`src/rtl/mac_row_sched.sv`:
```
// Row-stationary MAC sequencer: latches a tile config, starts the MAC and paces
// paired weight/IA row reads and IA-only streaming reads from the MAC's need requests.
module mac_row_sched #(
  parameter int unsigned IA_ROW_MEM_ADDR     = 7,
  parameter int unsigned WEIGHT_ROW_MEM_ADDR = 8
) (
  input  logic                           clk,
  input  logic                           resetn,
  input  logic                           start,
  input  logic [2:0]                     K,
  input  logic [5:0]                     IMG_W,
  input  logic [7:0]                     OC,
  input  logic [2:0]                     STRIDE,
  output logic                           busy,
  output logic                           done,
  output logic                           cfg_err,
  output logic                           mac_start,
  input  logic                           mac_done,
  input  logic                           ia_need,
  input  logic                           weight_need,
  output logic                           ia_row_mem_en,
  output logic [IA_ROW_MEM_ADDR-1:0]     ia_row_mem_addr,
  output logic                           weight_row_mem_en,
  output logic [WEIGHT_ROW_MEM_ADDR-1:0] weight_row_mem_addr,
  output logic [7:0]                     cur_oc
);

  typedef enum logic [2:0] {
    StIdle, StWLoad, StIaStream, StOcNext, StWaitMac, StFin
  } state_e;

  state_e state_q, state_d;

  logic [2:0] k_cfg_q, k_cfg_d;
  logic [5:0] img_w_q, img_w_d;
  logic [7:0] oc_cfg_q, oc_cfg_d;
  logic [2:0] stride_q, stride_d;
  logic [7:0] oc_q, oc_d;
  logic [2:0] k_q, k_d;
  logic [6:0] ia_ptr_q, ia_ptr_d;
  logic [6:0] col_end_q, col_end_d;
  logic [1:0] guard_q, guard_d;

  logic                           busy_q, busy_d;
  logic                           done_q, done_d;
  logic                           cfg_err_q, cfg_err_d;
  logic                           mac_start_q, mac_start_d;
  logic                           ia_en_q, ia_en_d;
  logic                           w_en_q, w_en_d;
  logic [IA_ROW_MEM_ADDR-1:0]     ia_addr_q, ia_addr_d;
  logic [WEIGHT_ROW_MEM_ADDR-1:0] w_addr_q, w_addr_d;

  logic       cfg_legal;
  logic       last_k;
  logic       last_oc;
  logic       at_col_end;
  logic       can_step;
  logic [6:0] col_next;
  logic [7:0] w_addr_calc;

  assign cfg_legal = (K != 3'd0) && (K <= 3'd3) && (IMG_W >= {3'b000, K}) &&
                     (OC != 8'd0) && (OC <= 8'd64) && (STRIDE != 3'd0);

  assign last_k      = (k_q == k_cfg_q - 3'd1);
  assign last_oc     = (oc_q == oc_cfg_q - 8'd1);
  assign at_col_end  = (ia_ptr_q == col_end_q);
  // col_end + STRIDE <= IMG_W - 1, written without the subtraction
  assign col_next    = col_end_q + {4'b0000, stride_q};
  assign can_step    = (col_next < {1'b0, img_w_q});
  assign w_addr_calc = oc_q * {5'b00000, k_cfg_q} + {5'b00000, k_q};

  always_ff @(posedge clk or negedge resetn) begin
    if (!resetn) begin
      state_q <= StIdle;
    end else begin
      state_q <= state_d;
    end
  end

  always_comb begin
    state_d = state_q;
    unique case (state_q)
      StIdle:     if (start && cfg_legal) state_d = StWLoad;
      StWLoad:    if (weight_need && last_k) state_d = can_step ? StIaStream : StOcNext;
      StIaStream: if (ia_need && at_col_end) state_d = can_step ? StIaStream : StOcNext;
      StOcNext:   state_d = last_oc ? StWaitMac : StWLoad;
      // mac_done is stale for the first two cycles after mac_start
      StWaitMac:  if (mac_done && (guard_q == 2'd3)) state_d = StFin;
      StFin:      state_d = StIdle;
      default:    state_d = StIdle;
    endcase
  end

  always_comb begin
    k_cfg_d     = k_cfg_q;
    img_w_d     = img_w_q;
    oc_cfg_d    = oc_cfg_q;
    stride_d    = stride_q;
    oc_d        = oc_q;
    k_d         = k_q;
    ia_ptr_d    = ia_ptr_q;
    col_end_d   = col_end_q;
    guard_d     = (guard_q == 2'd3) ? guard_q : guard_q + 2'd1;
    cfg_err_d   = 1'b0;
    mac_start_d = 1'b0;
    ia_en_d     = 1'b0;
    w_en_d      = 1'b0;
    ia_addr_d   = ia_addr_q;
    w_addr_d    = w_addr_q;
    busy_d      = (state_d != StIdle) && (state_d != StFin);
    done_d      = (state_d == StFin);

    unique case (state_q)
      StIdle: begin
        if (start && cfg_legal) begin
          k_cfg_d     = K;
          img_w_d     = IMG_W;
          oc_cfg_d    = OC;
          stride_d    = STRIDE;
          oc_d        = 8'd0;
          k_d         = 3'd0;
          ia_ptr_d    = 7'd0;
          col_end_d   = {4'b0000, K} - 7'd1;
          guard_d     = 2'd0;
          mac_start_d = 1'b1;
        end else if (start) begin
          cfg_err_d = 1'b1;
        end
      end
      StWLoad: begin
        if (weight_need) begin
          ia_en_d   = 1'b1;
          w_en_d    = 1'b1;
          ia_addr_d = IA_ROW_MEM_ADDR'(ia_ptr_q);
          w_addr_d  = WEIGHT_ROW_MEM_ADDR'(w_addr_calc);
          k_d       = k_q + 3'd1;
          ia_ptr_d  = ia_ptr_q + 7'd1;
          if (last_k && can_step) col_end_d = col_next;
        end
      end
      StIaStream: begin
        if (ia_need) begin
          ia_en_d   = 1'b1;
          ia_addr_d = IA_ROW_MEM_ADDR'(ia_ptr_q);
          ia_ptr_d  = ia_ptr_q + 7'd1;
          if (at_col_end && can_step) col_end_d = col_next;
        end
      end
      StOcNext: begin
        if (!last_oc) begin
          oc_d      = oc_q + 8'd1;
          k_d       = 3'd0;
          ia_ptr_d  = 7'd0;
          col_end_d = {4'b0000, k_cfg_q} - 7'd1;
        end
      end
      StWaitMac, StFin: ;
      default: ;
    endcase
  end

  always_ff @(posedge clk or negedge resetn) begin
    if (!resetn) begin
      k_cfg_q     <= '0;
      img_w_q     <= '0;
      oc_cfg_q    <= '0;
      stride_q    <= '0;
      oc_q        <= '0;
      k_q         <= '0;
      ia_ptr_q    <= '0;
      col_end_q   <= '0;
      guard_q     <= '0;
      busy_q      <= 1'b0;
      done_q      <= 1'b0;
      cfg_err_q   <= 1'b0;
      mac_start_q <= 1'b0;
      ia_en_q     <= 1'b0;
      w_en_q      <= 1'b0;
      ia_addr_q   <= '0;
      w_addr_q    <= '0;
    end else begin
      k_cfg_q     <= k_cfg_d;
      img_w_q     <= img_w_d;
      oc_cfg_q    <= oc_cfg_d;
      stride_q    <= stride_d;
      oc_q        <= oc_d;
      k_q         <= k_d;
      ia_ptr_q    <= ia_ptr_d;
      col_end_q   <= col_end_d;
      guard_q     <= guard_d;
      busy_q      <= busy_d;
      done_q      <= done_d;
      cfg_err_q   <= cfg_err_d;
      mac_start_q <= mac_start_d;
      ia_en_q     <= ia_en_d;
      w_en_q      <= w_en_d;
      ia_addr_q   <= ia_addr_d;
      w_addr_q    <= w_addr_d;
    end
  end

  assign busy                = busy_q;
  assign done                = done_q;
  assign cfg_err             = cfg_err_q;
  assign mac_start           = mac_start_q;
  assign ia_row_mem_en       = ia_en_q;
  assign ia_row_mem_addr     = ia_addr_q;
  assign weight_row_mem_en   = w_en_q;
  assign weight_row_mem_addr = w_addr_q;
  assign cur_oc              = oc_q;

endmodule

```
`config.mk`:
```
export PLATFORM = ihp-sg13g2
export DESIGN_NAME = mac_row_sched
export DESIGN_NICKNAME = d
export VERILOG_FILES = /design/src/rtl/mac_row_sched.sv
export SDC_FILE = /design/constraint.sdc
export NUM_CORES = 1
export LEC_CHECK = 0
export BUFFER_PORTS_ARGS = -buffer_cell sg13g2_buf_2
export CAP_MARGIN = 20
export CORE_MARGIN = 22
export CORE_UTILIZATION = 55
export DETAILED_ROUTE_END_ITERATION = 7
export GPL_TIMING_DRIVEN = 1
export PLACE_DENSITY = 0.76
export SLEW_MARGIN = 30
export SYNTH_ARGS = -nofsm -noshare
export SYNTH_HDL_FRONTEND = slang
export SYNTH_SLANG_ARGS = --single-unit
```
`constraint.sdc`:
```
create_clock -name clk -period 4.6 [get_ports clk]
set_input_delay 0.69 -clock clk [delete_from_list [all_inputs] [get_ports clk]]
set_output_delay 0.69 -clock clk [all_outputs]
set_load 0.05 [all_outputs]
```
==> results of run 1 <==
## worst min path at each step
stage	startpoint	endpoint	slack [ps]
after global routing	oc_cfg_q[7]	oc_cfg_q[7]	290
final	weight_row_mem_addr[4]	weight_row_mem_addr[4]	280
after global placement	ia_row_mem_addr[5]	ia_row_mem_addr[5]	270
after detailed placement	weight_row_mem_addr[4]	weight_row_mem_addr[4]	280
after CTS	weight_row_mem_addr[4]	weight_row_mem_addr[4]	280
after floorplan	oc_cfg_q[7]	oc_cfg_q[7]	260
## sequential cells by signal (all words and copies together), names as in the netlist
register	count
done	1
guard_q	2
state_q	3
weight_row_mem_addr	8
cfg_err	1
k_cfg_q	3
k_q	3
mac_start	1
busy	1
img_w_q	6
stride_q	3
oc_cfg_q	8
ia_row_mem_addr	7
ia_row_mem_en	1
ia_ptr_q	7
cur_oc	8
weight_row_mem_en	1
col_end_q	7
## layer usage
metal,GRT usage,up-vias
Metal5,0,-
Metal4,0.001572,0
Metal3,0.1074,132
Metal2,0.2287,1988
Metal1,-,2294
## metrics by stage
stage	hold slack, ps	instances	utilization	area (sq um)	setup slack [ps]
after global routing	293.2	673	0.6122	9751	2126
after detailed placement	275.2	647	0.5845	9310	2018
final	280.0	673	0.6122	9751	2324
after CTS	284.9	673	0.6122	9751	2326
after floorplan	262.8	598	-	9043	2555
after global placement	273.0	647	0.5845	9310	2144
## power groups by stage
stage               Combinational, mW  Sequential [mW]  Clock [mW]
floorplan                       0.803             1.32           0
global placement                 1.08             1.23           0
detailed placement               1.12             1.24           0
CTS                              1.13             1.23       0.453
global route                     1.23             1.25       0.479
finish                           1.13             1.23       0.445
## area by class of cell
cell class	instances	area share
clock inverters	9	0.005024
flip-flops and latches	71	0.3567
repair buffers	96	0.08150
multi-input cells	454	0.5020
clock buffers	17	0.04019
inverters	26	0.01451
## logic make-up after synthesis
family / count (synthesis)
AO/OA/AOI/OAI: 123
XOR/XNOR: 55
buffers and inverters: 73
flip-flops: 71
multiplexers: 27
AND/OR/NAND/NOR: 249
## cells in the final DEF, fill, tap and decap left out, types with 14 or more instances in the layout
| master | n |
|---|---|
| nand2_1 | 52 |
| a21o_1 | 22 |
| nand2b_1 | 14 |
| a221oi_1 | 21 |
| inv_1 | 35 |
| o21ai_1 | 39 |
| nand3_1 | 19 |
| buf_8 | 16 |
| nor2_1 | 50 |
| nand4_1 | 14 |
| buf_2 | 54 |
| and2_1 | 14 |
| a21oi_1 | 31 |
| nor4_1 | 14 |
| mux2_1 | 26 |
| dfrbpq_1 | 71 |
| buf_1 | 42 |
| xnor2_1 | 42 |
## worst reg2reg max path: cells and delay by family, from the launching register on
family,cells,stage delay (ps)
AOI/OAI and AO/OA,1,200
xor gates and xnor gates,2,340
buffers and inverters,3,580
DFF,1,210
muxes,1,120
and+or+nand+nor,4,630
==> impl_metrics.py, run 1 <==
metrics = {
    "power": {
        "finalPower_mw": 2.798,
        "clock_power_share": 0.159,
        "combPwrFrac": 0.402,
        "power.switching_mw": 1.001,
        "intPower_mw": 1.797,
        "p_leak_nw": 435.6,
        "p_sw_frac": 0.3577,
        "seqPwrFrac": 0.439,
        "max-vdd-ir-drop_mv": 6.171,
        "power_density_nw_per_um2": 286.9,
    },
    "worst_setup_path": {
        "rrSetupSlack_ps": 2390,
        "critical_path.top_delay_family": "compound AO/OA/AOI/OAI gates",
        "reg2regPathDepth": 11,
        "crit_start": "OC[4]",
        "critPathLaunchType": "input pin",
        "crit_fanout": 7,
        "crit_arrival_ps": 2500,
        "r2r-start": "k_cfg_q[1]",
        "crit_chain": "buf_2 -> nor4_1 -> nand3_1 -> a221oi_1 -> o21ai_1 -> a221oi_1 -> o21ai_1 -> buf_1 -> or4_1 -> a21o_1",
        "crit_slowest_cell": "nor4_1",
        "critPathRequiredTime_ps": 4820,
        "cp-endpoint": "col_end_q[1]",
        "crit_cells": 10,
        "end_kind": "flip-flop",
        "path_buf_inv": 2,
        "crit_type": "in2reg",
        "rr_endpoint": "weight_row_mem_addr[7]",
        "critPathMaxStageDelay_ps": 270,
    },
    "clock_network": {
        "clk_latency_ps": 330,
        "path_clk_slew_ps": 40,
        "cts_setup_buffers": 0,
        "cts_buffers": 17,
        "htreeDepth": 4,
        "ctsResizeCount": 0,
        "clock-sinks": 71,
        "cts_tree": "done",
        "root_buffer": "buf_4",
        "cts_buffer_depth": 2,
        "hold_buffers": 0,
    },
    "yosys": {
        "yosysWarningCount": 1,
        "synth_xor_area_frac": 0.08829,
        "syn_nets": 624,
        "yosys_register_bits": 71,
        "yosysTopAreaCellShare": 0.3846,
        "synth_cells": 598,
        "yosysMostFrequentCell": "dfrbpq_1",
        "synth_area_leaders": "dfrbpq_1 38%, xnor2_1 6.7%, mux2_1 5.2%, nand2_1 4.2%, nor2_1 4.0%",
        "synth-simple-area-share": 0.2518,
        "syn_area_sq_um": 9043,
        "synth_ff_type": "dfrbpq_1",
        "synth-compound-area-share": 0.1468,
        "synth_mux_area_frac": 0.05438,
        "yosysTopAreaCell": "dfrbpq_1",
        "syn_avg_cell_area_sq_um": 15.12,
        "synth_top_cells_by_count": "71 x dfrbpq_1, 52 x nand2_1, 50 x nor2_1, 42 x xnor2_1, 39 x o21ai_1",
        "yosysSeqAreaShare": 0.3846,
        "synth_comb_area_leader": "simple AND/OR/NAND/NOR gates",
        "synth.distinct_cells": 35,
    },
    "detailed_routing": {
        "drtPass1Iterations": 4,
        "avgRoutedWirePerCell_microns": 25.39,
        "metal3WireLength_mm": 6.467,
        "post-route-drc-count": 0,
        "top_layer_used": "Metal4",
        "vias_per_cell": 6.559,
        "wl_metal2_mm": 9.999,
        "ant_nets": 0,
        "wl_metal4_microns": 618,
        "drtIter0Drc": 288,
        "vias": 4414,
        "drt-total-wl_mm": 17.09,
    },
    "timing": {
        "finalSetupViolCount": 0,
        "maxSlewHeadroom": 0.7810,
        "finalHoldViolations": 0,
        "drv_fanout": 1,
        "slew_violations": 0,
        "rsz0062_at_grt": "no",
        "fin_crit_sh": 0.4947,
        "fin_worst_skew_ps": 9.120,
        "max_freq_ghz": 0.4394,
        "fin_crit_ps": 2276,
        "worstMarginPinSlew_ps": 549.2,
        "setup_tns_ps": 0,
    },
    "floorplanning": {
        "io_pins": 55,
        "die-height_microns": 172.2,
        "core-area_sq_um": 15930,
        "well_tap_count": 0,
        "die_w_microns": 172.2,
        "dieArea_sq_um": 29660,
        "start_util": 0.5678,
        "fp-row-count": 33,
    },
    "global_route": {
        "grt_use_total": 0.08060,
        "grt_max_degree": 17,
        "grt_pass1_vias": 4211,
        "grt_pass1_wl_mm": 27.29,
        "antenna_found_initial": 0,
        "grt.overflow.total": 0,
    },
    "place": {
        "numPortBuffers": 54,
        "gp_congestion": 0.4906,
        "hpwlAfterDp_mm": 13.45,
    },
    "worst_hold_path": {
        "hold_path.class": "reg2reg",
        "worstHoldPathCells": 2,
    },
    "final_layout": {
        "fill_cells": 845,
        "drive_gt1_frac": 0.1159,
        "regArea_sq_um": 3478,
        "final_net_count": 692,
        "multi_input_area_sq_um": 4895,
        "diodes": 0,
        "area_delta_synth_final_pct": 7.825,
    },
    "job": {
        "maxCapViolCount": 0,
    },
    "outcome": {
        "status": "finished with violations",
        "violations": "max-fanout violations",
    },
}
(Power assumes the default switching activity.)
==> inputs of run 2 (changes only) <==
ABC_AREA = 1   (was unset)
CORE_UTILIZATION = 53   (was 55)
PLACE_DENSITY = 0.78   (was 0.76)
clock period = 2 ns   (was 4.6 ns; I/O delays follow)
==> impl_metrics.py, run 2 <==
metrics = {
    "clock_network": {
        "cts_buffers": 17,
        "root_buffer": "buf_4",
        "clk_latency_ps": 340,
        "htreeDepth": 4,
        "clock-sinks": 71,
        "cts_tree": "done",
        "path_clk_slew_ps": 30,
        "hold_buffers": 0,
        "cts_buffer_depth": 2,
    },
    "final_layout": {
        "diodes": 0,
        "final_net_count": 657,
        "area_delta_synth_final_pct": 13.65,
        "fin_util": 0.6246,
        "layout_commonest_cell": "inv_1",
        "final_cell_mix": "87 x inv_1, 78 x nand2_1, 66 x dfrbpq_1",
        "drive_gt1_frac": 0.1693,
    },
    "yosys": {
        "yosys_register_bits": 71,
        "syn_area_sq_um": 7789,
        "yosysTopAreaCell": "dfrbpq_1",
        "yosysMostFrequentCell": "nand2_1",
        "synth.distinct_cells": 29,
        "yosysTopAreaCellShare": 0.4466,
        "synth-simple-area-share": 0.2318,
        "yosysSeqAreaShare": 0.4466,
        "syn_nets": 560,
        "synth_xor_area_frac": 0.1193,
        "syn_avg_cell_area_sq_um": 14.59,
        "yosysWarningCount": 1,
        "synth_comb_area_leader": "simple AND/OR/NAND/NOR gates",
        "synth_ff_type": "dfrbpq_1",
        "synth-compound-area-share": 0.1053,
        "synth_cells": 534,
        "synth_mux_area_frac": 0.01631,
        "synth_area_leaders": "dfrbpq_1 45%, xnor2_1 8.6%, nand2_1 7.4%, inv_1 5.5%, o21ai_1 4.8%",
        "synth_top_cells_by_count": "79 x nand2_1, 78 x inv_1, 71 x dfrbpq_1, 46 x xnor2_1, 41 x o21ai_1",
    },
    "detailed_routing": {
        "drtPass1Iterations": 4,
        "drt-total-wl_mm": 13.40,
        "post-route-drc-count": 0,
        "avgRoutedWirePerCell_microns": 21.00,
        "vias_per_cell": 5.729,
        "drtIter0Drc": 183,
        "ant_nets": 0,
        "vias": 3655,
    },
    "timing": {
        "maxSlewHeadroom": 0.8575,
        "fin_crit_sh": 0.9058,
        "drv_fanout": 1,
        "finalHoldViolations": 0,
        "max_freq_ghz": 0.5520,
        "fin_crit_ps": 1812,
        "worstMarginPinSlew_ps": 357.4,
        "rsz0062_at_grt": "no",
        "fin_worst_skew_ps": 8.002,
        "finalSetupViolCount": 0,
        "setup_tns_ps": 0,
        "slew_violations": 0,
    },
    "power": {
        "power_density_nw_per_um2": 689.9,
        "seqPwrFrac": 0.474,
        "p_sw_frac": 0.3320,
        "p_leak_nw": 376.7,
        "clock_power_share": 0.166,
        "combPwrFrac": 0.360,
        "power.switching_mw": 2.027,
        "finalPower_mw": 6.107,
        "intPower_mw": 4.080,
        "max-vdd-ir-drop_mv": 14.76,
    },
    "global_route": {
        "grt_pass1_wl_mm": 21.95,
        "grt_use_total": 0.07050,
        "grt.overflow.total": 0,
        "antenna_found_initial": 0,
        "grt_max_degree": 17,
        "grt_pass1_vias": 3682,
    },
    "worst_setup_path": {
        "critPathRequiredTime_ps": 2210,
        "reg2regPathDepth": 16,
        "cp-endpoint": "busy",
        "crit_start": "oc_cfg_q[1]",
        "critPathLaunchType": "flip-flop",
        "end_kind": "flip-flop",
        "crit_fanout": 6,
        "crit_arrival_ps": 2030,
        "rrSetupSlack_ps": 190,
        "r2r-start": "oc_cfg_q[1]",
        "rr_endpoint": "busy",
        "crit_type": "reg2reg",
    },
    "job": {
        "maxCapViolCount": 0,
    },
    "outcome": {
        "status": "finished with violations",
        "violations": "max-fanout violations",
    },
    "floorplanning": {
        "start_util": 0.5495,
        "well_tap_count": 0,
        "core-area_sq_um": 14170,
        "io_pins": 55,
        "die_w_microns": 165.2,
        "die-height_microns": 165.2,
        "dieArea_sq_um": 27300,
        "fp-row-count": 31,
    },
    "worst_hold_path": {
        "hold_path.class": "in2reg",
        "hp-start": "start",
    },
    "place": {
        "numPortBuffers": 54,
        "hpwlAfterDp_mm": 10.76,
        "gp_congestion": 0.5248,
    },
}
[run 2: cell count changes in the layout (fill, tap and decap cells not counted), moves of 8 or more]
| cell | before | now |
|---|---|---|
| nand3b_1 | 8 | 0 |
| a21o_1 | 22 | 1 |
| and2_1 | 14 | 3 |
| a221oi_1 | 21 | 2 |
| nand2_1 | 52 | 78 |
| inv_1 | 35 | 87 |
| nand2_2 | 0 | 8 |
| nor2_1 | 50 | 34 |
| or2_1 | 11 | 0 |
| mux2_1 | 26 | 7 |
| nand3_1 | 19 | 29 |
| nor4_1 | 14 | 3 |
[run 2: final cells by class]
type / instances / area, sq um
fillers: 764 / 5322
repair buffers: 93 / 787.5
clock buffers: 17 / 391.9
inverters: 80 / 446.3
clock inverters: 9 / 48.99
multi-input cells: 368 / 3690
flip-flops and latches: 71 / 3487
[run 2: what timing repair did]
| action | 4_1_cts | 5_1_grt |
|---|---|---|
| setup endpoints to repair | 0 | 11 |
| gates resized for setup | 0 | 10 |
| setup buffers | 0 | 4 |
[run 2: worst min path at each step]
stage,to,slack [ps],depth (start not counted)
after floorplan,oc_cfg_q[7],270,1
after global placement,oc_cfg_q[7],270,1
after detailed placement,oc_cfg_q[7],280,1
after CTS,cfg_err,120,3
after global routing,cfg_err,110,3
final,cfg_err,140,3
[run 2: metal layers]
metal | wire length (microns) | part of all wire | vias up | GRT usage
Metal5 | 0 | 0 | - | 0
Metal4 | 427 | 0.032 | 0 | 0
Metal3 | 5971 | 0.45 | 85 | 0.1110
Metal2 | 6999 | 0.52 | 1604 | 0.1789
Metal1 | - | - | 1966 | -
[run 2: metrics by stage]
stage / hold WS (ps) / area (sq um) / setup slack (ps) / std cells
finish: 139.9 / 8852 / 188.3 / 638
global route: 111.1 / 8852 / 1.328 / 638
CTS: 119.5 / 8798 / 65.69 / 634
detailed placement: 277.0 / 8357 / 6.225 / 608
global placement: 274.3 / 8357 / 145.1 / 608
floorplan: 265.1 / 7789 / 222.2 / 534
[run 2: power by group through the flow]
stage | clock (mW) | sequential [mW] | combinational [mW]
final | 1.01 | 2.90 | 2.20
after global routing | 1.09 | 2.95 | 2.42
after CTS | 1.04 | 2.90 | 2.19
after detailed placement | 0 | 2.92 | 2.18
after global placement | 0 | 2.90 | 2.13
after floorplan | 0 | 3.21 | 1.39
[run 2: cell families (layout without fill, tap and decap cells)]
group	after synthesis	after routing
mux	7	7
flops	71	71
buf+inv	95	199
simple gates	212	212
xor+xnor	64	64
compound gates	85	85
[run 2: critical path: stages, from the launching register on]
cell and delay (ps):
dfrbpq_2 200, nor2_2 70, nand3_1 170, nor2_2 120, nand2b_2 70, xnor2_1 110, xnor2_1 110, nor3_2 100
nand3_1 110, nand3_1 100, inv_1 50, nand2_2 60, inv_4 50, nor3_1 80, nand3_1 130, nor3_2 120
nor2_1 50
==> inputs of run 3 (changes only) <==
CORE_MARGIN = 20   (was 22)
==> impl_metrics.py, run 3 (synthesis gave the netlist of run 2 again) <==
metrics = {
    "worst_setup_path": {
        "critical_path.top_delay_family": "simple AND/OR/NAND/NOR gates",
        "crit_cells": 16,
        "crit_fanout": 5,
        "crit_chain": "nor2_2 -> nand3_1 -> buf_1 -> xnor2_1 -> xnor2_1 -> nand4_1 -> nor3_2 -> nand3_1 -> nand3_1 -> inv_1 -> nand2_2 -> inv_4 -> nor3_2 -> nand3_1 -> nor3_2 -> nor2_1",
        "r2r-start": "oc_cfg_q[1]",
        "critPathLaunchType": "flip-flop",
        "critPathRequiredTime_ps": 2200,
        "path_buf_inv": 3,
        "critPathMaxStageDelay_ps": 200,
        "crit_arrival_ps": 2080,
        "end_kind": "flip-flop",
        "rrSetupSlack_ps": 120,
        "crit_type": "reg2reg",
        "reg2regPathDepth": 16,
        "rr_endpoint": "busy",
        "crit_top_cell": "nand3_1",
        "crit_slowest_cell": "dfrbpq_2",
        "crit_start": "oc_cfg_q[1]",
    },
    "power": {
        "power.switching_mw": 2.023,
        "p_sw_frac": 0.3314,
        "clock_power_share": 0.163,
        "seqPwrFrac": 0.473,
        "p_leak_nw": 375.2,
        "power_density_nw_per_um2": 687.7,
        "intPower_mw": 4.081,
        "max-vdd-ir-drop_mv": 6.561,
        "combPwrFrac": 0.364,
    },
    "global_route": {
        "grt_pass1_vias": 3637,
        "grt.overflow.total": 0,
        "grt_use_total": 0.06841,
        "grt_max_degree": 17,
        "grt_pass1_wl_mm": 20.85,
        "antenna_found_initial": 0,
    },
    "place": {
        "numPortBuffers": 54,
        "gp_congestion": 0.5336,
        "dp_slack_ps": 101.7,
        "hpwlAfterDp_mm": 10.28,
    },
    "timing": {
        "setup_tns_ps": 0,
        "drv_fanout": 1,
        "fin_worst_skew_ps": 5.247,
        "fin_crit_ps": 1879,
        "finalHoldViolations": 0,
        "maxSlewHeadroom": 0.8874,
        "worstMarginPinSlew_ps": 282.4,
        "setup_ws_ps": 121.1,
        "fin_crit_sh": 0.9395,
        "max_freq_ghz": 0.5322,
        "finalSetupViolCount": 0,
        "slew_violations": 0,
    },
    "floorplanning": {
        "dieArea_sq_um": 26000,
        "die-height_microns": 161.2,
        "well_tap_count": 0,
        "die_w_microns": 161.2,
        "start_util": 0.5495,
        "fp-row-count": 31,
        "io_pins": 55,
        "core-area_sq_um": 14170,
    },
    "final_layout": {
        "final_cell_mix": "87 x inv_1, 79 x nand2_1, 69 x dfrbpq_1",
        "layout_commonest_cell": "inv_1",
        "final_net_count": 662,
        "multi_input_area_sq_um": 3694,
        "fill_cells": 761,
        "regArea_sq_um": 3482,
        "diodes": 0,
        "drive_gt1_frac": 0.1633,
        "area_delta_synth_final_pct": 13.95,
    },
    "clock_network": {
        "root_buffer": "buf_4",
        "clock-sinks": 71,
        "cts_buffers": 17,
        "htreeDepth": 4,
        "path_clk_slew_ps": 30,
        "cts_tree": "done",
        "hold_buffers": 0,
        "cts_buffer_depth": 2,
        "clk_latency_ps": 330,
    },
    "worst_hold_path": {
        "hp-start": "start",
        "worstHoldPathCells": 3,
        "hold_path.class": "in2reg",
        "holdPathEnd": "cfg_err",
    },
    "job": {
        "maxCapViolCount": 0,
    },
    "detailed_routing": {
        "drt-total-wl_mm": 12.92,
        "drtIter0Drc": 165,
        "vias": 3626,
        "post-route-drc-count": 0,
        "vias_per_cell": 5.639,
        "avgRoutedWirePerCell_microns": 20.10,
        "ant_nets": 0,
        "drtPass1Iterations": 4,
    },
    "outcome": {
        "status": "finished with violations",
        "violations": "max-fanout violations",
    },
}
[run 3: changes by cell type in the layout (fill, tap and decap cells not counted), sizes merged]
cell	change
buf	+5
[run 3: worst max-delay path by stage]
stage,end,slack [ps]
finish,busy,120
CTS,busy,120
global placement,col_end_q[5],170
global route,busy,-30
floorplan,weight_row_mem_addr[7],220
detailed placement,col_end_q[5],100
[run 3: final cells by class]
type | instances | area share
sequential | 71 | 0.3923
multi-input combinational | 368 | 0.4162
clock inverter | 9 | 0.005519
inverter | 80 | 0.05029
timing repair buffer | 98 | 0.09158
clock buffer | 17 | 0.04415
[run 3: through the flow]
| stage | hold slack, ps | utilization | std cells | instance area, sq um | power, mW |
|---|---|---|---|---|---|
| final | 144.2 | 0.6262 | 643 | 8876 | 6.104 |
| after global routing | 123.5 | 0.6262 | 643 | 8876 | 6.440 |
| after CTS | 133.1 | 0.6219 | 637 | 8814 | 6.113 |
| after detailed placement | 277.5 | 0.5908 | 611 | 8373 | 5.096 |
| after global placement | 274.1 | 0.5908 | 611 | 8373 | 5.026 |
| after floorplan | 265.1 | - | 534 | 7789 | 4.592 |
[run 3: worst register-to-register path, stage delays in order, from the launching register on]
cell	delay, ps
dfrbpq_2	200
nor2_2	90
nand3_1	160
buf_1	110
xnor2_1	90
xnor2_1	100
nand4_1	140
nor3_2	120
nand3_1	120
nand3_1	110
inv_1	60
nand2_2	60
inv_4	50
nor3_2	60
nand3_1	140
nor3_2	110
nor2_1	50
[run 3: what timing repair did]
| action | in CTS | in global routing |
|---|---|---|
| resized for setup | 0 | 6 |
| setup buffers | 0 | 6 |
| endpoints found under the setup margin | 0 | 12 |
[run 3: power groups by stage]
stage | sequential [mW] | combinational [mW] | clock (mW)
after global routing | 2.94 | 2.43 | 1.07
final | 2.89 | 2.22 | 0.995
after global placement | 2.90 | 2.13 | 0
after detailed placement | 2.91 | 2.19 | 0
after floorplan | 3.21 | 1.39 | 0
after CTS | 2.89 | 2.20 | 1.02
[run 3: layer usage]
| metal | wire, microns | GRT usage | share of wire | up-vias |
|---|---|---|---|---|
| Metal1 | - | - | - | 1979 |
| Metal2 | 6845 | 0.1722 | 0.53 | 1583 |
| Metal3 | 5722 | 0.1089 | 0.44 | 64 |
| Metal4 | 354 | 0 | 0.027 | 0 |
| Metal5 | 0 | 0 | 0 | - |
